$ cat src/rtl/shift_unit_sequencer.sv
// Round-robin front end that shares one combinational 32-bit shifter between two requesters.
// Clamps out-of-range amounts, runs rotates as two passes and returns a registered, tagged result.
module shift_unit_sequencer #(
    parameter int FIRST_GRANT = 0
) (
    input  logic        clk,
    input  logic        rst_n,
    input  logic        req0_valid,
    output logic        req0_ready,
    input  logic [31:0] req0_data,
    input  logic [31:0] req0_amt,
    input  logic [2:0]  req0_op,
    input  logic        req1_valid,
    output logic        req1_ready,
    input  logic [31:0] req1_data,
    input  logic [31:0] req1_amt,
    input  logic [2:0]  req1_op,
    output logic        rsp_valid,
    input  logic        rsp_ready,
    output logic [31:0] rsp_data,
    output logic        rsp_id,
    output logic [31:0] sh_in,
    output logic [31:0] sh_amt,
    output logic        sh_left,
    output logic        sh_arith,
    input  logic [31:0] sh_out,
    output logic        busy
);
    typedef enum logic [1:0] {IDLE = 2'd0, PASS1 = 2'd1, PASS2 = 2'd2, DONE = 2'd3} state_t;

    localparam logic [2:0] OP_SLL = 3'd0;
    localparam logic [2:0] OP_SRL = 3'd1;
    localparam logic [2:0] OP_SRA = 3'd2;
    localparam logic [2:0] OP_ROL = 3'd3;
    localparam logic [2:0] OP_ROR = 3'd4;
    // lastGrant_r holds the previous winner, so resetting it to the other requester favours FIRST_GRANT.
    localparam logic RR_RESET = (FIRST_GRANT == 0) ? 1'b1 : 1'b0;

    state_t      state_r;
    logic        lastGrant_r;
    logic [31:0] data_r;
    logic [2:0]  op_r;
    logic        big_r;
    logic [4:0]  n_r;
    logic [31:0] acc_r;
    logic        id_r;
    logic        rspValid_r;
    logic        busy_r;
    logic [31:0] shIn_r;
    logic [31:0] shAmt_r;
    logic        shLeft_r;
    logic        shArith_r;

    logic        grant0_s;
    logic        grant1_s;
    logic        handshake_s;
    logic [31:0] selData_s;
    logic [31:0] selAmt_s;
    logic [2:0]  selOp_s;
    logic        selBig_s;
    logic [4:0]  selN_s;
    logic [31:0] p1Amt_s;
    logic        p1Left_s;
    logic        p1Arith_s;
    logic [5:0]  rotBack_s;
    logic        isRotate_s;

    // Arbiter: a lone valid requester wins, otherwise alternate against the previous winner.
    always_comb begin
        grant0_s = 1'b0;
        grant1_s = 1'b0;
        if (state_r == IDLE) begin
            if (req0_valid && req1_valid) begin
                grant0_s = lastGrant_r;
                grant1_s = !lastGrant_r;
            end else begin
                grant0_s = req0_valid;
                grant1_s = req1_valid;
            end
        end else begin
            grant0_s = 1'b0;
            grant1_s = 1'b0;
        end
    end

    assign req0_ready  = grant0_s;
    assign req1_ready  = grant1_s;
    assign handshake_s = grant0_s | grant1_s;
    assign selData_s   = grant1_s ? req1_data : req0_data;
    assign selAmt_s    = grant1_s ? req1_amt : req0_amt;
    assign selOp_s     = grant1_s ? req1_op : req0_op;
    assign selBig_s    = |selAmt_s[31:5];
    assign selN_s      = selAmt_s[4:0];
    assign rotBack_s   = 6'd32 - {1'b0, n_r};
    assign isRotate_s  = (op_r == OP_ROL) || (op_r == OP_ROR);

    // First-pass shifter controls derived from the request being accepted.
    always_comb begin
        p1Amt_s   = 32'd0;
        p1Left_s  = 1'b0;
        p1Arith_s = 1'b0;
        case (selOp_s)
            OP_SLL: begin
                p1Left_s = 1'b1;
                p1Amt_s  = selBig_s ? 32'd0 : {27'd0, selN_s};
            end
            OP_SRL: p1Amt_s = selBig_s ? 32'd0 : {27'd0, selN_s};
            OP_SRA: begin
                p1Arith_s = 1'b1;
                p1Amt_s   = selBig_s ? 32'd31 : {27'd0, selN_s};
            end
            OP_ROL: begin
                p1Left_s = 1'b1;
                p1Amt_s  = {27'd0, selN_s};
            end
            OP_ROR: p1Amt_s = {27'd0, selN_s};
            default: begin
                p1Amt_s   = 32'd0;
                p1Left_s  = 1'b0;
                p1Arith_s = 1'b0;
            end
        endcase
    end

    // Sequencer: shifter controls are registered one state ahead so they are stable for the whole pass.
    always_ff @(posedge clk or negedge rst_n) begin
        if (!rst_n) begin
            state_r     <= IDLE;
            lastGrant_r <= RR_RESET;
            data_r      <= 32'd0;
            op_r        <= 3'd0;
            big_r       <= 1'b0;
            n_r         <= 5'd0;
            acc_r       <= 32'd0;
            id_r        <= 1'b0;
            rspValid_r  <= 1'b0;
            busy_r      <= 1'b0;
            shIn_r      <= 32'd0;
            shAmt_r     <= 32'd0;
            shLeft_r    <= 1'b0;
            shArith_r   <= 1'b0;
        end else begin
            case (state_r)
                IDLE: begin
                    if (handshake_s) begin
                        data_r      <= selData_s;
                        op_r        <= selOp_s;
                        big_r       <= selBig_s;
                        n_r         <= selN_s;
                        id_r        <= grant1_s;
                        lastGrant_r <= grant1_s;
                        shIn_r      <= selData_s;
                        shAmt_r     <= p1Amt_s;
                        shLeft_r    <= p1Left_s;
                        shArith_r   <= p1Arith_s;
                        busy_r      <= 1'b1;
                        state_r     <= PASS1;
                    end else begin
                        state_r <= IDLE;
                    end
                end
                PASS1: begin
                    if (op_r > OP_ROR) begin
                        acc_r <= data_r;
                    end else if (big_r && ((op_r == OP_SLL) || (op_r == OP_SRL))) begin
                        acc_r <= 32'd0;
                    end else begin
                        acc_r <= sh_out;
                    end
                    if (isRotate_s && (n_r != 5'd0)) begin
                        shIn_r    <= data_r;
                        shAmt_r   <= {26'd0, rotBack_s};
                        shLeft_r  <= (op_r == OP_ROR);
                        shArith_r <= 1'b0;
                        state_r   <= PASS2;
                    end else begin
                        shIn_r     <= 32'd0;
                        shAmt_r    <= 32'd0;
                        shLeft_r   <= 1'b0;
                        shArith_r  <= 1'b0;
                        rspValid_r <= 1'b1;
                        state_r    <= DONE;
                    end
                end
                PASS2: begin
                    acc_r      <= acc_r | sh_out;
                    shIn_r     <= 32'd0;
                    shAmt_r    <= 32'd0;
                    shLeft_r   <= 1'b0;
                    shArith_r  <= 1'b0;
                    rspValid_r <= 1'b1;
                    state_r    <= DONE;
                end
                DONE: begin
                    if (rsp_ready) begin
                        rspValid_r <= 1'b0;
                        busy_r     <= 1'b0;
                        state_r    <= IDLE;
                    end else begin
                        state_r <= DONE;
                    end
                end
                default: begin
                    rspValid_r <= 1'b0;
                    busy_r     <= 1'b0;
                    state_r    <= IDLE;
                end
            endcase
        end
    end

    assign rsp_valid = rspValid_r;
    assign rsp_data  = acc_r;
    assign rsp_id    = id_r;
    assign sh_in     = shIn_r;
    assign sh_amt    = shAmt_r;
    assign sh_left   = shLeft_r;
    assign sh_arith  = shArith_r;
    assign busy      = busy_r;
endmodule

$ cat config.mk
export PLATFORM = ihp-sg13g2
export DESIGN_NAME = shift_unit_sequencer
export DESIGN_NICKNAME = d
export VERILOG_FILES = /design/src/rtl/shift_unit_sequencer.sv
export SDC_FILE = /design/constraint.sdc
export NUM_CORES = 1
export LEC_CHECK = 0
export ABC_AREA = 1
export BUFFER_PORTS_ARGS = -buffer_cell sg13g2_buf_2
export CAP_MARGIN = 20
export CORE_MARGIN = 20
export CORE_UTILIZATION = 55
export DETAILED_ROUTE_END_ITERATION = 8
export HOLD_SLACK_MARGIN = 0.06
export MAX_ROUTING_LAYER = Metal4
export PLACE_DENSITY_LB_ADDON = 0.3
export SYNTH_ARGS = -nofsm -noshare
export SYNTH_HDL_FRONTEND = slang
export SYNTH_SLANG_ARGS = --single-unit
$ cat constraint.sdc
create_clock -name clk -period 2.12 [get_ports clk]
set_input_delay 0.106 -clock clk [delete_from_list [all_inputs] [get_ports clk]]
set_output_delay 0.106 -clock clk [all_outputs]
set_load 0.01 [all_outputs]
==> results of run 1 <==
[cell type report]
type | instances | area (µm²) | area share (%)
Clock buffer | 49 | 1504 | 8.592
Clock inverter | 10 | 54.43 | 0.3109
Inverter | 80 | 450.0 | 2.570
Multi-Input combinational cell | 562 | 4855 | 27.73
Sequential cell | 118 | 5781 | 33.02
Tie cell | 27 | 196.0 | 1.119
Timing Repair Buffer | 446 | 4667 | 26.66
[flip-flops by register name, indices dropped and copies added, names as in the netlist, 2 cells and up]
signal,flops
rsp_data,32
n_r,5
op_r,3
sh_in,32
data_r,32
sh_amt,5
state_r,2
[cell families (layout without fill, tap and decap cells)]
group,count (synthesis),count (layout)
AOI/OAI and AO/OA,220,220
muxes,1,1
DFF,118,118
buffers and inverters,159,585
and+or+nand+nor,339,339
xor gates and xnor gates,2,2
other,1,27
[per-layer routing]
layer	GRT usage, %	part of all wire (%)	up-vias
Metal4	0.3651	5.1	0
Metal3	19.55	42	278
Metal1	-	-	3646
Metal5	-	0	-
Metal2	35.08	53	3344
[repair_timing]
item / in CTS / in global routing
endpoints found under the setup margin: 0 / 0
hold buffers: 108 / 0
endpoints found under the hold margin: 75 / 0
[worst paths after layout]
check	slack (ns)	end	startpoint	cells past startpoint
setup / recovery	0.22	data_r[22]	state_r[1]	9
hold / removal	0.08	lastGrant_r	req1_valid	4
setup reg to reg	0.22	data_r[22]	state_r[1]	9
hold reg to reg	0.29	sh_in[30]	sh_in[30]	2
max in group asynchronous	1.02	rsp_data[26]	rst_n	5
min in group asynchronous	0.36	sh_in[15]	rst_n	2
[power by group through the flow]
stage / clock, mW / sequential [mW] / combinational [mW]
after floorplan: 0 / 5.00 / 2.44
after global placement: 0 / 4.95 / 3.67
after detailed placement: 0 / 4.97 / 3.76
after CTS: 3.13 / 4.96 / 4.07
after global routing: 3.27 / 5.07 / 4.65
final: 3.15 / 4.99 / 4.20
[layout by cell type, fill, tap and decap left out, types with 34 or more instances in the layout]
| cell | Yosys | layout |
|---|---|---|
| sg13g2_dfrbpq_1 | 118 | 118 |
| sg13g2_dlygate4sd3_1 | 0 | 108 |
| sg13g2_nand2_1 | 68 | 68 |
| sg13g2_o21ai_1 | 136 | 136 |
| sg13g2_inv_1 | 76 | 86 |
| sg13g2_buf_1 | 43 | 90 |
| sg13g2_nand2b_1 | 46 | 46 |
| sg13g2_a21oi_1 | 81 | 81 |
| sg13g2_nor3_1 | 34 | 34 |
| sg13g2_nor2b_1 | 43 | 43 |
| sg13g2_buf_2 | 22 | 248 |
| sg13g2_nor2_1 | 115 | 115 |
[tightest hold or removal path, delay by kind of cell]
family | cells | cell delay [ns]
buf+inv | 1 | 0.07
compound gates | 1 | 0.07
simple gates | 2 | 0.15
==> Implementation_results.wiki, run 1 <==
{| class="wikitable"
! Metric !! Value
|-
| DP Worst Slack || 0.5108 ns
|-
| Final setup TNS || 0 ns
|-
| Leading cell types by total area after synthesis || sg13g2_dfrbpq_1, sg13g2_o21ai_1, sg13g2_nor2_1
|-
| Minimum clock period || about 1.9 ns
|-
| Fill cells || between 700 and 800
|-
| DRC viols || 0
|-
| Delay contributed by the slowest stage of the critical path || around 0.44 ns
|-
| Worst hold-check path type || input port to flop
|-
| Sequential power share || between 40% and 50%
|-
| Worst Path Max Fanout || 8
|-
| Number of placed instances with taps included || roughly 1.1k
|-
| Internal power || ~8.5 mW
|-
| Critical path buffers and inverters || 3
|-
| Vertical die dimension || roughly 190 µm
|-
| Number of gates resized after cts || 0
|-
| Cell type with the highest aggregate area in the netlist || sg13g2_dfrbpq_1
|-
| Xor and xnor area share after synthesis || less than 1%
|-
| Post-synthesis mux area share || less than 1%
|-
| Layout cell share with drive strength beyond 1 || 24.69%
|-
| Setup repair after global routing missed its margin || no
|-
| First-pass GRT wire length || approximately 52 mm
|-
| Max VDD drop || ~8900 µV
|-
| Area after detailed placement || 0.01419 mm²
|-
| Clock network latency to the later pin of the worst-skew pair || about 0.36 ns
|-
| Outcome || finished, violations left
|-
| PortBufs || 246
|-
| Yosys warns || 1
|-
| CP max stage cell || sg13g2_dlygate4sd3_1
|-
| H-tree lvl count || 5
|-
| Number of max-cap violations || 0
|-
| Slew at the pin with the worst max-slew slack || 0.2977 ns
|-
| Detailed-routed wire length on Metal4 || ~1.8 mm
|-
| Maximum buffer depth of the clock tree || 3
|-
| Comb power frac || 34.0%
|-
| Routed wire per std cell || ~27 µm
|-
| Final #Nets || 1455
|-
| Final worst setup slack || roughly 0.22 ns
|-
| Routability congestion estimate from global placement || about 0.76
|-
| Headroom to the max-slew limit || 88.13%
|-
| Startpoint class of the critical path || flop
|-
| Core Area || 0.02103 mm²
|-
| Length of routed wiring on Metal2 || 18.50 mm
|-
| Number of distinct library cells after synthesis || 30
|-
| Post-CTS setup buffer count || 0
|-
| Remaining antenna violation count after routing || 0
|-
| CTS root buffer || sg13g2_buf_8
|-
| Die span in x || 186.8 µm
|-
| Number of sinks on the clock net || ~120
|-
| Kind of end point of the critical path || flop
|-
| Worst path arrival time || 2.14 ns
|-
| Required time of the worst setup path || roughly 2.4 ns
|-
| Mapped Area || 0.01185 mm²
|-
| Pins over their fanout limit || 1
|-
| Register bit count reported by yosys || 118
|-
| Simple-gate area share of the yosys netlist || 23.65%
|-
| Dominant cell by count in the synthesized netlist || sg13g2_o21ai_1
|-
| Via count of the first global-routing pass || ~7k
|-
| Gate count of the mapped netlist || 840
|-
| Wire length on Metal3 || between 10 and 15 mm
|-
| Number of endpoints failing setup at the final stage || 0
|-
| Synth-to-Final Area Change || 47.70%
|-
| Synth cell count leaders || sg13g2_o21ai_1, sg13g2_dfrbpq_1, sg13g2_nor2_1
|-
| I/O pins || roughly 270
|-
| Final Hold Slack || around 0.079 ns
|-
| Final non-filler cell total || approximately 1.3k
|-
| Iter 0 DRT Violations || 456
|-
| Worst-path clk slew || ~0.02 ns
|-
| Final Skew || around 0.010 ns
|-
| Sequential element share of the synthesized area || 48.77%
|-
| Initial cell density of the core || between 50 and 60%
|-
| Final design instance area without fill || roughly 0.018 mm²
|-
| Switching power share of the total || 31.03%
|-
| Hold Violations, Final || 0
|-
| Largest net degree at the start of global routing || 17
|-
| Overall global routing resource usage || 18.44%
|-
| Number of buffers added by the clock tree synthesis step || 49
|-
| TritonRoute pass-1 iters || 4
|-
| Cell Pwr Density || ~700 mW/mm²
|-
| Number of tap cells inserted || 0
|-
| DRT Wirelength || 34.78 mm
|-
| Family with the most delay on the worst path || buffers and inverters
|-
| P_sw || around 3.8 mW
|-
| Overall die area || ~0.035 mm²
|-
| Global route overflow || 0
|-
| Total power consumption of the routed design || approximately 12 mW
|-
| Via-to-Cell Ratio || 5.625
|-
| Compound-gate portion of the synthesized area || between 15 and 20%
|-
| Clock tree from TritonCTS || done
|-
| Part of the total power dissipated in the clock network || about a quarter
|-
| Most repeated library cell on the critical path || sg13g2_buf_1
|-
| Vias after detailed routing || 7268
|-
| Average cell area after synthesis || 14.11 µm²
|-
| Leakage || 404.2 nW
|-
| Crit path cell chain || nor2_2 > nand2_2 > nor2b_2 > buf_1 > buf_1 > nand2b_1 > o21ai_1 > dlygate4sd3_1 > a21oi_1
|-
| Type of the setup path with the least slack || flop to flop
|-
| Combinational family with the most area after synthesis || simple AND/OR/NAND/NOR gates
|-
| Achievable Freq || ~530 MHz
|-
| Pins Over Slew Limit || 0
|-
| Main synth FF type || sg13g2_dfrbpq_1
|-
| Final cell utilization of the core || a little over four fifths
|-
| Violations in the final reports || max-fanout violations
|-
| HPWL after detailed placement || roughly 24 mm
|-
| Final antenna diode count || 0
|-
| Fraction of post-synthesis cell area in the top cell type by area || 48.77%
|-
| Post-route fraction of the period consumed by the critical path || 89.82%
|-
| Row count || 38
|-
| Initial antenna violation count || 0
|}
(Power assumes the default switching activity.)
==> run 2: changes to the inputs <==
Settings changed: ABC_AREA 1 to default, ABC_CLOCK_PERIOD_IN_PS from default to 2120.
==> Implementation_results.wiki, run 2 <==
{| class="wikitable"
! Metric !! Value
|-
| Gate count of the mapped netlist || around 660
|-
| Kind of end point of the critical path || flop
|-
| Initial antenna violation count || 0
|-
| Main synth FF type || sg13g2_dfrbpq_1
|-
| Switching power share of the total || ~29%
|-
| Startpoint class of the critical path || flop
|-
| Register bit count reported by yosys || 118
|-
| Number of buffers added by the clock tree synthesis step || approximately 50
|-
| Sequential power share || between 40 and 50%
|-
| Overall die area || 0.03445 mm²
|-
| Overall global routing resource usage || 18.50%
|-
| Pins over their fanout limit || 1
|-
| Number of max-cap violations || 0
|-
| CTS root buffer || sg13g2_buf_8
|-
| Core Area || ~0.020 mm²
|-
| Routability congestion estimate from global placement || 0.8190
|-
| Internal power || between 8 and 9 mW
|-
| Part of the total power dissipated in the clock network || between 20% and 30%
|-
| Final antenna diode count || 0
|-
| Outcome || finished, violations left
|-
| Comb power frac || 29.8%
|-
| Cell Pwr Density || 696.4 mW/mm²
|-
| Setup repair after global routing missed its margin || no
|-
| Largest net degree at the start of global routing || 17
|-
| Number of tap cells inserted || 0
|-
| Layout cell share with drive strength beyond 1 || 29.17%
|-
| Sequential element share of the synthesized area || approximately half
|-
| Worst hold-check path type || input port to flop
|-
| Clock tree from TritonCTS || done
|-
| Via-to-Cell Ratio || 6.453
|-
| Number of endpoints failing setup at the final stage || 0
|-
| Final setup TNS || 0 ns
|-
| Worst Path Max Fanout || 8
|-
| Max VDD drop || between 10000 and 15000 µV
|-
| Fraction of post-synthesis cell area in the top cell type by area || around half
|-
| Clock network latency to the later pin of the worst-skew pair || about 0.38 ns
|-
| HPWL after detailed placement || about 25 mm
|-
| DRC viols || 0
|-
| Pins Over Slew Limit || 0
|-
| Number of distinct library cells after synthesis || 34
|-
| Final #Nets || 1243
|-
| Worst path arrival time || about 2.2 ns
|-
| Violations in the final reports || max-fanout violations
|-
| Average cell area after synthesis || ~18 µm²
|-
| Slew at the pin with the worst max-slew slack || 0.3901 ns
|-
| Fill cells || slightly below 700
|-
| Vertical die dimension || between 150 and 200 µm
|-
| Die span in x || ~190 µm
|-
| Commonest cells after routing, fill and taps aside || sg13g2_buf_2, sg13g2_dfrbpq_1, sg13g2_dlygate4sd3_1
|-
| Type of the setup path with the least slack || flop to flop
|-
| Dominant cell by count in the synthesized netlist || sg13g2_dfrbpq_1
|-
| Via count of the first global-routing pass || 6974
|-
| Routed wire per std cell || roughly 33 µm
|-
| Row count || 37
|-
| Most common library cell in the layout ignoring fill and taps || sg13g2_buf_2
|-
| Mapped Area || roughly 0.012 mm²
|-
| Initial cell density of the core || roughly 57%
|-
| Iter 0 DRT Violations || roughly 620
|-
| Vias after detailed routing || approximately 7k
|-
| Post-route fraction of the period consumed by the critical path || between 90 and 100%
|-
| TritonRoute pass-1 iters || 5
|-
| P_sw || between 3 and 4 mW
|-
| H-tree lvl count || 5
|-
| First-pass GRT wire length || between 50 and 60 mm
|-
| Hold Violations, Final || 0
|-
| Number of sinks on the clock net || 118
|-
| PortBufs || around 250
|-
| Leading cell types by total area after synthesis || sg13g2_dfrbpq_1, sg13g2_mux2_1, sg13g2_o21ai_1
|-
| Final Skew || around 0.028 ns
|-
| Total power consumption of the routed design || around 12 mW
|-
| Worst-path clk slew || roughly 0.02 ns
|-
| Leakage || about 400 nW
|-
| Required time of the worst setup path || approximately 2.4 ns
|-
| Synth-to-Final Area Change || 44.30%
|-
| Cell type with the highest aggregate area in the netlist || sg13g2_dfrbpq_1
|-
| DRT Wirelength || roughly 35 mm
|-
| Synth cell count leaders || sg13g2_dfrbpq_1, sg13g2_o21ai_1, sg13g2_a21oi_1
|-
| Global route overflow || 0
|-
| I/O pins || approximately 270
|-
| Yosys warns || 1
|-
| Headroom to the max-slew limit || between 80% and 90%
|-
| Remaining antenna violation count after routing || 0
|-
| Maximum buffer depth of the clock tree || 3
|-
| Achievable Freq || around 510 MHz
|-
| Minimum clock period || around 1.9 ns
|}
## run 2: power groups by stage
stage / Combinational (mW) / Clock, mW / Sequential (mW)
final: 3.50 / 3.15 / 5.07
after global routing: 3.80 / 3.27 / 5.15
after CTS: 3.40 / 3.13 / 5.05
after detailed placement: 3.20 / 0 / 5.04
after global placement: 3.07 / 0 / 5.00
after floorplan: 2.05 / 0 / 5.00
## run 2: kinds of logic after synthesis
kind of cell / share of synthesized area [%]
AO/OA/AOI/OAI: 19.00
XOR/XNOR: 0.4980
buffers and inverters: 7.797
flip-flops: 49.58
multiplexers: 11.67
other: 0.06225
AND/OR/NAND/NOR: 11.39
## run 2: what timing repair did
item / in CTS / in global routing
setup endpoints to repair: 0 / 6
endpoints found under the hold margin: 65 / 3
setup buffers: 0 / 0
hold buffers: 83 / 4
resized for setup: 0 / 1
## run 2: final timing paths
kind,startpoint,endpoint,slack (ns),cells after the start
setup / recovery,state_r[0],data_r[4],0.17,8
hold / removal,req0_data[7],data_r[7],0.07,3
setup reg to reg,state_r[0],data_r[4],0.17,8
hold reg to reg,sh_in[23],sh_in[23],0.29,2
max in group asynchronous,rst_n,sh_in[1],0.98,5
min in group asynchronous,rst_n,data_r[22],0.35,2
## run 2: area by class of cell
class                   instances  area, µm²  area share (%)
clock buffers                  49       1504           8.939
clock inverters                10      54.43          0.3235
inverters                      10      59.88          0.3558
multi-input cells             449       4964           29.50
flip-flops and latches        118       5781           34.35
tie cells                      27      196.0           1.165
repair buffers                417       4267           25.36
## run 2: worst max-delay path, cell delays in order, from the launching register on
cell and delay [ns]:
sg13g2_dfrbpq_1 0.24, sg13g2_nor2_2 0.16, sg13g2_nand3_1 0.19, sg13g2_inv_4 0.12, sg13g2_buf_1 0.20, sg13g2_buf_2 0.20, sg13g2_mux2_1 0.21, sg13g2_dlygate4sd3_1 0.39
sg13g2_mux2_1 0.12
## run 2: routing by layer
metal   track usage (%)  wire length (µm)
Metal2            34.31             17490
Metal3            20.31             15320
Metal4           0.3678              2410
Metal5                -                 0
## run 2: through the flow
step | hold slack [ns] | area [µm²] | utilization, % | setup WS (ns) | cells
6_report | 0.06762 | 16830 | 82.72 | 0.1713 | 1080
3_5_place_dp | 0.2683 | 13850 | 68.07 | 0.4412 | 934
2_1_floorplan | 0.1803 | 11850 | - | 0.9271 | 688
4_1_cts | 0.06011 | 16760 | 82.39 | 0.1114 | 1076
5_1_grt | 0.06101 | 16830 | 82.72 | 0.04652 | 1080
3_3_place_gp | 0.2660 | 13850 | 68.07 | 0.5418 | 934
==> run 3: changes to the inputs <==
Settings changed: ABC_CLOCK_PERIOD_IN_PS 2120 to 2500.
Clock period 2.12 ns to 2.5 ns, I/O delays scaled along.
==> Implementation_results.wiki, run 3 (same netlist as run 2, synthesis figures left out) <==
{| class="wikitable"
! Metric !! Value
|-
| Final Skew || between 0.008 and 0.009 ns
|-
| Iter 0 DRT Violations || 510
|-
| Layout cell share with drive strength beyond 1 || between 20 and 30%
|-
| Headroom to the max-slew limit || between 80% and 90%
|-
| I/O pins || between 200 and 300
|-
| Startpoint class of the critical path || flop
|-
| Final setup TNS || 0 ns
|-
| Pins over their fanout limit || 1
|-
| Worst hold path endpoint || data_r[3]
|-
| Family with the most delay on the worst path || buffers and inverters
|-
| Vertical die dimension || around 190 µm
|-
| Endpoint of the worst-slack reg-to-reg timing path || data_r[5]
|-
| Worst Path Max Fanout || 8
|-
| Vias after detailed routing || slightly below 7k
|-
| Slew at the pin with the worst max-slew slack || 0.4248 ns
|-
| DRC viols || 0
|-
| Delay contributed by the slowest stage of the critical path || between 0.4 and 0.5 ns
|-
| First-pass GRT wire length || roughly 50 mm
|-
| Reg-to-reg startpoint || state_r[0]
|-
| Number of endpoints failing setup at the final stage || 0
|-
| Hold Path Depth || 3
|-
| Maximum buffer depth of the clock tree || 3
|-
| CP max stage cell || sg13g2_dlygate4sd3_1
|-
| Minimum clock period || approximately 2.2 ns
|-
| H-tree lvl count || 5
|-
| Global route overflow || 0
|-
| Most common library cell in the layout ignoring fill and taps || sg13g2_buf_2
|-
| Achievable Freq || roughly 460 MHz
|-
| Setup repair after global routing missed its margin || no
|-
| Clock tree from TritonCTS || done
|-
| Largest net degree at the start of global routing || 17
|-
| Routability congestion estimate from global placement || 0.8186
|-
| Initial cell density of the core || between 50% and 60%
|-
| Leakage || roughly 420 nW
|-
| DP Worst Slack || a little over 0.7 ns
|-
| Number of max-cap violations || 0
|-
| Row count || 37
|-
| Fill cells || about 740
|-
| Overall die area || around 0.034 mm²
|-
| Cell Pwr Density || about 610 mW/mm²
|-
| Routed wire per std cell || between 30 and 40 µm
|-
| Number of tap cells inserted || 0
|-
| Min-delay src || req1_data[3]
|-
| Pins Over Slew Limit || 0
|-
| Core Area || 0.02034 mm²
|-
| Max VDD drop || around 12000 µV
|-
| Required time of the worst setup path || approximately 2.8 ns
|-
| R2r worst-path depth || 8
|-
| Type of the setup path with the least slack || flop to flop
|-
| Overall global routing resource usage || about 18%
|-
| CTS root buffer || sg13g2_buf_8
|-
| Kind of end point of the critical path || flop
|-
| Worst path arrival time || roughly 2.4 ns
|-
| Post-CTS setup buffer count || 0
|-
| Hold Violations, Final || 0
|-
| Outcome || finished, violations left
|-
| TritonRoute pass-1 iters || 5
|-
| Final antenna diode count || 0
|-
| Via-to-Cell Ratio || ~6.4
|-
| Clock network latency to the later pin of the worst-skew pair || ~0.37 ns
|-
| Initial antenna violation count || 0
|-
| DRT Wirelength || between 30 and 40 mm
|-
| Critical path buffers and inverters || 4
|-
| Remaining antenna violation count after routing || 0
|-
| Final #Nets || 1209
|-
| Number of sinks on the clock net || between 100 and 150
|-
| Synth-to-Final Area Change || 39.57%
|-
| Worst hold-check path type || input port to flop
|-
| Crit path cell chain || nor2_2 > nand3_1 > inv_4 > buf_1 > buf_1 > mux2_1 > dlygate4sd3_1 > mux2_1
|-
| PortBufs || between 200 and 250
|-
| Number of buffers added by the clock tree synthesis step || approximately 50
|-
| Commonest cells after routing, fill and taps aside || sg13g2_buf_2, sg13g2_dfrbpq_1, sg13g2_buf_1
|-
| Violations in the final reports || max-fanout violations
|-
| Die span in x || 185.6 µm
|-
| Worst-case register-to-register setup slack || between 0.3 and 0.4 ns
|-
| Final worst setup slack || roughly 0.33 ns
|-
| Number of gates resized after cts || 0
|-
| HPWL after detailed placement || ~24 mm
|-
| Via count of the first global-routing pass || around 6.8k
|-
| Worst-path clk slew || 0.02 ns
|-
| Post-route fraction of the period consumed by the critical path || between 80% and 90%
|}
-- run 3: cell count changes in the layout (fill, tap and decap cells not counted) --
cell / change
sg13g2_buf_2: -3
sg13g2_dlygate4sd3_1: -33
sg13g2_buf_1: +2
-- run 3: worst register-to-register path: stages, from the launching register on --
cell                  delay (ns)
sg13g2_dfrbpq_1             0.19
sg13g2_nor2_2               0.11
sg13g2_nand3_1              0.37
sg13g2_inv_4                0.15
sg13g2_buf_1                0.21
sg13g2_buf_1                0.27
sg13g2_mux2_1               0.24
sg13g2_dlygate4sd3_1        0.41
sg13g2_mux2_1               0.11
-- run 3: through the flow --
stage / instance area, µm² / instances / total power, mW / hold slack [ns] / utilization (%)
global placement: 13830 / 933 / 6.832 / 0.2721 / 68.01
detailed placement: 13830 / 933 / 6.972 / 0.2781 / 68.01
global route: 16280 / 1046 / 10.31 / 0.06398 / 80.01
finish: 16280 / 1046 / 9.850 / 0.07356 / 80.01
CTS: 16240 / 1044 / 9.776 / 0.06001 / 79.85
floorplan: 11850 / 688 / 5.976 / 0.1993 / -
-- run 3: layout make-up --
cell class / instances / area (µm²) / area share [%]
repair buffers: 383 / 3716 / 22.83
multi-input cells: 449 / 4964 / 30.50
inverters: 10 / 59.88 / 0.3679
clock buffers: 49 / 1504 / 9.242
flip-flops and latches: 118 / 5781 / 35.52
tie cells: 27 / 196.0 / 1.204
clock inverters: 10 / 54.43 / 0.3344
-- run 3: what timing repair did --
item / CTS / global route
setup endpoints to repair: 0 / 0
hold buffers: 52 / 2
hold endpoints to repair: 48 / 1
-- run 3: report_power, final --
part / switching, mW / total, mW / internal (mW)
Sequential: 0.444 / 4.27 / 3.82
Combinational: 1.67 / 2.90 / 1.24
Clock: 0.775 / 2.68 / 1.90
Total: 2.89 / 9.85 / 6.96
-- run 3: worst max path at each step --
stage | slack, ns | depth (start not counted) | to | from
2_1_floorplan | 1.31 | 10 | sh_amt[0] | state_r[0]
3_3_place_gp | 0.81 | 8 | sh_amt[0] | state_r[0]
3_5_place_dp | 0.72 | 8 | sh_in[4] | state_r[0]
4_1_cts | 0.38 | 8 | n_r[0] | state_r[0]
5_1_grt | 0.22 | 8 | data_r[5] | state_r[0]
6_report | 0.33 | 8 | data_r[5] | state_r[0]
-- run 3: per-layer routing --
metal	GRT usage, %	vias to the layer above	wire [µm]
Metal4	0.7881	0	2038
Metal5	-	-	0
Metal2	32.76	3183	16930
Metal3	19.60	338	14900
Metal1	-	3211	-
